**config.mk**
```make
export PLATFORM = ihp-sg13g2
export DESIGN_NAME = shift_add_multiplier
export DESIGN_NICKNAME = d
export VERILOG_FILES = /design/src/rtl/shift_add_multiplier.sv
export SDC_FILE = /design/constraint.sdc
export NUM_CORES = 1
export LEC_CHECK = 0
export BUFFER_PORTS_ARGS = -buffer_cell sg13g2_buf_2
export CELL_PAD_IN_SITES_DETAIL_PLACEMENT = 0
export CELL_PAD_IN_SITES_GLOBAL_PLACEMENT = 1
export CORE_MARGIN = 25
export CORE_UTILIZATION = 39
export DETAILED_ROUTE_END_ITERATION = 8
export PLACE_DENSITY_LB_ADDON = 0.3
export SLEW_MARGIN = 10
export SYNTH_ARGS = -nofsm -noshare
export SYNTH_HDL_FRONTEND = slang
export SYNTH_SLANG_ARGS = --single-unit
```
**constraint.sdc**
```tcl
create_clock -name clk -period 2.55 [get_ports clk]
set_clock_uncertainty 0.15 [all_clocks]
set_input_delay 0.255 -clock clk [delete_from_list [all_inputs] [get_ports clk]]
set_output_delay 0.255 -clock clk [all_outputs]
set_load 0.05 [all_outputs]
```
**src/rtl/shift_add_multiplier.sv**
```systemverilog
// Sequential 16x16 unsigned shift-and-add multiplier (MUL execution unit) and the
// 16-bit carry-lookahead adder it uses for each partial-product step.

module cla_adder16 (
  input  logic [15:0] x,
  input  logic [15:0] y,
  input  logic        carry_in,
  output logic [15:0] sum,
  output logic        carry_out
);
  logic [15:0] g, p, c;
  logic [3:0]  gg, gp;
  logic [4:0]  gc;

  assign g = x & y;
  assign p = x ^ y;

  // Two-level lookahead: 4-bit groups, then carries across the groups.
  for (genvar i = 0; i < 4; i++) begin : g_grp
    localparam int B = 4 * i;
    assign c[B]   = gc[i];
    assign c[B+1] = g[B] | (p[B] & gc[i]);
    assign c[B+2] = g[B+1] | (p[B+1] & g[B]) | (p[B+1] & p[B] & gc[i]);
    assign c[B+3] = g[B+2] | (p[B+2] & g[B+1]) | (p[B+2] & p[B+1] & g[B])
                  | ((&p[B+2:B]) & gc[i]);
    assign gg[i]  = g[B+3] | (p[B+3] & g[B+2]) | (p[B+3] & p[B+2] & g[B+1])
                  | ((&p[B+3:B+1]) & g[B]);
    assign gp[i]  = &p[B+3:B];
  end

  assign gc[0] = carry_in;
  assign gc[1] = gg[0] | (gp[0] & gc[0]);
  assign gc[2] = gg[1] | (gp[1] & gg[0]) | ((&gp[1:0]) & gc[0]);
  assign gc[3] = gg[2] | (gp[2] & gg[1]) | ((&gp[2:1]) & gg[0]) | ((&gp[2:0]) & gc[0]);
  assign gc[4] = gg[3] | (gp[3] & gg[2]) | ((&gp[3:2]) & gg[1]) | ((&gp[3:1]) & gg[0])
               | ((&gp[3:0]) & gc[0]);

  assign sum       = p ^ c;
  assign carry_out = gc[4];
endmodule

// state | meaning
// IDLE  | waiting for start; operands captured when it arrives
// RUN   | one add-and-shift iteration per clock, 16 in total
// DONE  | one-cycle done pulse; product/ovf freshly updated
module shift_add_multiplier #(
  parameter int WIDTH = 16,
  parameter int CNT_W = 4
) (
  input  logic               clk,
  input  logic               rst,
  input  logic               start,
  input  logic [WIDTH-1:0]   a,
  input  logic [WIDTH-1:0]   b,
  output logic               busy,
  output logic               done,
  output logic [2*WIDTH-1:0] product,
  output logic               ovf
);
  typedef enum logic [1:0] {IDLE, RUN, DONE} state_t;

  state_t             state, state_nx;
  logic [WIDTH-1:0]   hi, lo, mcand;
  logic [CNT_W-1:0]   count;
  logic [WIDTH-1:0]   add_y, add_sum;
  logic               add_cout;
  logic [2*WIDTH-1:0] shift_nx;
  logic               last_iter;

  assign add_y = lo[0] ? mcand : '0;

  cla_adder16 u_adder (
    .x         (hi),
    .y         (add_y),
    .carry_in  (1'b0),
    .sum       (add_sum),
    .carry_out (add_cout)
  );

  // The adder carry becomes the new top bit, so no partial-sum bit is ever lost.
  assign shift_nx  = {add_cout, add_sum, lo[WIDTH-1:1]};
  assign last_iter = (count == CNT_W'(WIDTH - 1));

  assign busy = (state == RUN);
  assign done = (state == DONE);

  always_ff @(posedge clk) begin
    if (rst) state <= IDLE;
    else     state <= state_nx;
  end

  always_comb begin
    state_nx = state;
    case (state)
      IDLE:    if (start) state_nx = RUN;
      RUN:     if (last_iter) state_nx = DONE;
      DONE:    state_nx = IDLE;
      default: state_nx = IDLE;
    endcase
  end

  always_ff @(posedge clk) begin
    if (rst) begin
      hi      <= '0;
      lo      <= '0;
      mcand   <= '0;
      count   <= '0;
      product <= '0;
      ovf     <= 1'b0;
    end else begin
      case (state)
        IDLE: begin
          if (start) begin
            mcand <= a;
            lo    <= b;
            hi    <= '0;
            count <= '0;
          end
        end
        RUN: begin
          {hi, lo} <= shift_nx;
          count    <= count + CNT_W'(1);
          if (last_iter) begin
            product <= shift_nx;
            ovf     <= |shift_nx[2*WIDTH-1:WIDTH];
          end
        end
        default: ;
      endcase
    end
  end
endmodule

```
==> flow_metrics.tcl, run 1 <==
set metrics [dict create \
    irDropWorstVdd_v 0.00421 \
    metal2Wirelength_mm 9.82 \
    io_pins 70 \
    synth_top_area_share_pct 48.0 \
    route.metal3.wl_mm 8.56 \
    numCtsBuffers 17 \
    yosysWarnings 1 \
    ys.flop_type "dfrbpq_1" \
    powerDensity_nw_per_um2 318 \
    comb_power_share_pct 5.8 \
    synth_top_cell_by_area "dfrbpq_1" \
    num_tap_cells 0 \
    synthTopCellsByArea "dfrbpq_1, nand2_1, nor2_1" \
    critPathLaunchType "flop" \
    internal-power_uw 2930 \
    timing.fmax_mhz 436 \
    grt_max_degree 17 \
    grt_pass1_vias 4582 \
    portBuffers 69 \
    syn_area_per_cell_um2 14.6 \
    wl_metal4_um 294 \
    finalSetupViolations 0 \
    rsz0062_at_grt "no" \
    fin_util_pct 50.1 \
    ys_seq_elements 87 \
    timing.final.crit_share_pct 90.0 \
    min_from "rst" \
    leakage_uw 0.737 \
    root_buffer "buf_8" \
    gr-usage-metal4_pct 0 \
    postRouteAntennaNets 0 \
    clkSinkCount 87 \
    grt_use_total_pct 6.34 \
    multi_input_area_um2 3980 \
    fillers 1339 \
    dr.pass1.iters 4 \
    power_switching_uw 597 \
    vias 4484 \
    maxCapViolCount 0 \
    initial_core_util_pct 40.1 \
    status "finished with violations" \
    clk_pin_slew_ps 30 \
    crit_path_start "lo[0]" \
    gr-total-overflow 0 \
    cp_max_fo 7 \
    required_ps 2570 \
    min_period_ps 2290 \
    via_per_inst 5.54 \
    synth.distinct_cells 33 \
    drt_iter0_drc 208 \
    switching_share_pct 16.9 \
    antennaDiodeCount 0 \
    chipHeight_um 201 \
    ctsResizeCount 0 \
    drive_above_1_share_pct 11.4 \
    yosysSeqAreaShare_pct 48.0 \
    drv_fanout 1 \
    area_growth_pct 25.0 \
    criticalPathCategory "reg -> reg" \
    violations "max-fanout violations" \
    top_usage_layer "Metal2" \
    drv_slew 0 \
    slew-limit-headroom_pct 87.1 \
    antenna_found_initial 0 \
    tightestPinTransition_ps 322 \
    cts_max_level 4 \
    core_um2 22100 \
    gp_congestion 0.481 \
    yosys.cell_count.top_type "nand2_1" \
    synthesis.area_um2 8880 \
    critical_path_arrival_ps 2310 \
    p_seq_share_pct 54.8 \
    metal3_usage_pct 10.5 \
    wl_per_cell_um 23.1 \
    worst_r2r_startpoint "lo[0]" \
    clock_power_share_pct 39.4 \
    nNetsFinal 837 \
    dp_hpwl_mm 14.9 \
    route.detailed.drc 0 \
    cts.path.max_buffers 2 \
    insertion_delay_ps 300 \
    fin_setup_tns_ps 0 \
    regArea_um2 4260 \
    cts_tree "built" \
    hold_path.class "in -> reg" \
    end_kind "flop" \
    use_metal2_pct 15.3 \
    die_area_um2 40400 \
    die_w_um 201 \
    rows 39 \
    hold_violations 0 \
    holdWs_ps 18.3 \
    synth_commonest_cells "nand2_1, nor2_1, dfrbpq_1" \
    drt_wl_total_mm 18.7 \
    syn_inst 609 \
    grt_pass1_wl_mm 29.0 \
]
==> per-layer routing <==
layer,part of all wire [%],vias to the layer above
Metal5,0.064,-
Metal4,1.6,2
Metal3,46,64
Metal2,53,2004
Metal1,-,2414
==> power by group through the flow <==
stage          combinational (µW)  clock (µW)  sequential (µW)
2_1_floorplan                 145           0             1930
3_3_place_gp                  187           0             1950
3_5_place_dp                  189           0             1950
4_1_cts                       205        1420             1930
5_1_grt                       232        1470             1930
6_report                      206        1390             1930
==> cell families after synthesis <==
group	after synthesis	share of synthesized area [%]
other	1	0.0818
AND/OR/NAND/NOR	267	23.9
AO/OA/AOI/OAI	149	16.3
flip-flops	87	48.0
buffers and inverters	77	7.13
XOR/XNOR	28	4.58
==> critical path, stage by stage (launching register included) <==
cell and delay, ps:
dfrbpq_1 250, buf_2 180, inv_8 40, buf_1 100, a221oi_1 300, nor2_1 90
nor2b_1 120, a22oi_1 180, a221oi_1 190, buf_2 130, a22oi_1 100, o21ai_1 140
xnor2_1 110, o21ai_1 100
==> area by class of cell <==
type / instances / share of cell area, %
Inverter: 31 / 1.64
Sequential cell: 87 / 38.4
Multi-Input combinational cell: 444 / 35.8
Clock inverter: 9 / 0.442
Tie cell: 87 / 5.69
Timing Repair Buffer: 134 / 11.2
Clock buffer: 17 / 6.75
==> path summary, 6_finish.rpt <==
path	endpoint	slack [ps]	cells after the start
worst min register to register	product[27]	140	2
worst max register to register	hi[14]	260	13
worst min-delay path	mcand[12]	20	2
worst max-delay path	hi[14]	260	13
==> state kept, by name, indices dropped and copies added (netlist names) <==
register,flops
count,4
hi,16
lo,16
mcand,16
ovf,1
product,32
state,2
==> placed cells by master, fill, tap and decap left out <==
cell type	Yosys	layout
or2_1	2	2
or2_2	1	1
dlygate4sd3_1	0	16
nor3_1	17	17
xor2_1	8	8
a21o_1	2	2
nand4_1	7	7
or4_1	5	5
o21ai_1	41	41
buf_2	3	71
a22oi_1	37	37
a21oi_1	65	65
dfrbpq_1	87	87
nand3_1	6	6
inv_1	30	39
nand2b_1	5	5
a221oi_1	4	4
nand2_1	113	113
nor2b_1	3	3
and3_1	1	1
nor4_1	2	2
nand2_2	1	1
nand3b_1	3	3
and2_1	6	6
buf_16	1	16
nor3_2	1	1
nor2_1	93	93
inv_8	1	1
buf_1	33	47
buf_8	1	1
xnor2_1	20	20
tiehi	1	87
or3_1	1	1
==> through the flow <==
stage	instances	cell area, µm²	worst slack (ps)	total power [µW]
finish	809	11100	256	3530
global route	809	11100	89.6	3640
CTS	807	11100	125	3550
detailed placement	765	10000	126	2140
global placement	765	10000	256	2130
floorplan	695	9500	578	2080
==> repair_timing <==
item                                    CTS  global route
endpoints found under the setup margin    0             6
hold buffers                             16             0
hold endpoints to repair                 16             0
setup buffers                             0             2
Power figures use the tool's default switching activity.
==> run 2, diff against run 1 <==
--- a/config.mk
+++ b/config.mk
@@ -9,9 +9,10 @@
 export CELL_PAD_IN_SITES_DETAIL_PLACEMENT = 0
 export CELL_PAD_IN_SITES_GLOBAL_PLACEMENT = 1
 export CORE_MARGIN = 25
-export CORE_UTILIZATION = 39
+export CORE_UTILIZATION = 46
 export DETAILED_ROUTE_END_ITERATION = 8
 export PLACE_DENSITY_LB_ADDON = 0.3
+export REMOVE_ABC_BUFFERS = 1
 export SLEW_MARGIN = 10
 export SYNTH_ARGS = -nofsm -noshare
 export SYNTH_HDL_FRONTEND = slang
==> run 2 against run 1 <==
Net effect: the run still ends with max-fanout violations unresolved; hold slack better by 33 ps; sequential cell count unchanged; utilization up 7.4 points; fmax down 1.2%; clock-buffer cell count unchanged; final cell count up 0.74%; critical path depth down 1; via count down 0.27%; setup slack worse by 28 ps; register-to-register slack worse by 30 ps; critical endpoint is now hi[13].
==> flow_metrics.tcl, run 2 (synthesis gave the netlist of run 1 again) <==
set metrics [dict create \
    drt_wl_total_mm 18.0 \
    dpl-instance-area_um2 10000 \
    end_kind "flop" \
    regMostFlops "product" \
    fillers 1071 \
    portBuffers 69 \
    multi_input_area_um2 3980 \
    clkSinkCount 87 \
    rsz0062_at_grt "no" \
    numCtsBuffers 17 \
    antenna_found_initial 0 \
    vias 4472 \
    die_w_um 189 \
    layout_commonest_cell "nand2_1" \
    area_growth_pct 21.7 \
    core_um2 18800 \
    gr-total-overflow 0 \
    num_tap_cells 0 \
    critical_path_arrival_ps 2400 \
    violations "max-fanout violations" \
    postRouteAntennaNets 0 \
    route.detailed.drc 0 \
    drv_fanout 1 \
    min_period_ps 2320 \
    internal-power_uw 2460 \
    powerDensity_nw_per_um2 276 \
    dp_cells 767 \
    leakage_uw 0.545 \
    nNetsFinal 843 \
    chipHeight_um 189 \
    finalSetupViolations 0 \
    grt_max_degree 17 \
    tightestPinTransition_ps 347 \
    root_buffer "buf_4" \
    initial_core_util_pct 47.2 \
    grt_pass1_vias 4578 \
    grt_use_total_pct 6.95 \
    critPathLaunchType "flop" \
    grt_pass1_wl_mm 28.9 \
    irDropWorstVdd_v 0.00276 \
    drive_above_1_share_pct 11.2 \
    cp_max_fo 8 \
    rows 36 \
    regArea_um2 4260 \
    most-common-layout-cells "nand2_1, nor2_1, dfrbpq_1, tiehi, buf_2" \
    power_switching_uw 519 \
    gp_congestion 0.499 \
    drt_iter0_drc 163 \
    insertion_delay_ps 340 \
    wl_metal4_um 488 \
    drv_slew 0 \
    dr.pass1.iters 5 \
    metal2Wirelength_mm 9.25 \
    final_area_um2 10800 \
    status "finished with violations" \
    cts_max_level 4 \
    io_pins 70 \
    maxCapViolCount 0 \
    cts.path.max_buffers 2 \
    hold_violations 0 \
    comb_power_share_pct 6.9 \
    hold_path.class "in -> reg" \
    dp_hpwl_mm 14.2 \
    clk_pin_slew_ps 40 \
    cts_tree "built" \
    ctsResizeCount 0 \
    p_seq_share_pct 64.6 \
    required_ps 2620 \
    preCtsSetupSlack_ps 104 \
    via_per_inst 5.49 \
    largest_reg_flops 32 \
    antennaDiodeCount 0 \
    route.metal3.wl_mm 8.28 \
    criticalPathCategory "reg -> reg" \
    stdcell_count 815 \
    slew-limit-headroom_pct 86.2 \
    wl_per_cell_um 22.1 \
    total_power_uw 2980 \
    timing.fmax_mhz 431 \
    fin_ws_ps 228 \
    clock_power_share_pct 28.4 \
    die_area_um2 35700 \
    switching_share_pct 17.4 \
    timing.final.crit_share_pct 91.1 \
]
[run 2: changes by cell type in the layout (fill, tap and decap cells not counted)]
cell / delta
buf_2: -1
buf_8: +15
dlygate4sd3_1: +3
buf_16: -16
buf_4: +1
buf_1: +4
[run 2: final timing paths]
check / start / to / slack (ps) / cells after the start
worst max-delay path: lo[0] / hi[13] / 230 / 12
worst min-delay path: b[6] / lo[6] / 50 / 5
worst max register to register: lo[0] / hi[13] / 230 / 12
worst min register to register: product[27] / product[27] / 150 / 2
[run 2: metal layers]
metal   part of all wire (%)  global-route usage [%]  vias to the layer above
Metal1                     -                       -                     2419
Metal2                    51                    16.6                     1959
Metal3                    46                    11.6                       92
Metal4                   2.7                   0.111                        2
Metal5                 0.017                       0                        -
[run 2: timing repair]
action,4_1_cts,5_1_grt
endpoints found under the hold margin,21,0
hold buffers,19,0
setup endpoints to repair,0,6
setup buffers,0,3
[run 2: metrics by stage]
| stage | hold WS (ps) | util (%) | TNS (ps) |
|---|---|---|---|
| 2_1_floorplan | 124 | - | -943 |
| 3_3_place_gp | 137 | 53.3 | 0 |
| 3_5_place_dp | 141 | 53.3 | 0 |
| 4_1_cts | 30.5 | 57.3 | 0 |
| 5_1_grt | 20.6 | 57.4 | 0 |
| 6_report | 51.5 | 57.4 | 0 |
[run 2: power groups by stage]
stage	combinational, µW	clock [µW]	sequential, µW
finish	207	848	1930
global route	235	931	1930
CTS	204	879	1930
detailed placement	186	0	1950
global placement	183	0	1940
floorplan	103	0	1940
[run 2: critical path, stage by stage, from the launching register on]
cell,delay (ps)
dfrbpq_1,270
buf_1,220
inv_8,50
a22oi_1,110
nand4_1,190
o21ai_1,240
a22oi_1,190
a221oi_1,240
buf_2,140
a21oi_1,80
o21ai_1,130
nand4_1,130
nand2_1,60
[run 2: cell type report]
class                           instances  area share [%]
Multi-Input combinational cell        444            36.8
Sequential cell                        87            39.4
Timing Repair Buffer                  140            12.2
Clock buffer                           17            3.63
Tie cell                               87            5.84
Clock inverter                          9           0.453
Inverter                               31            1.68
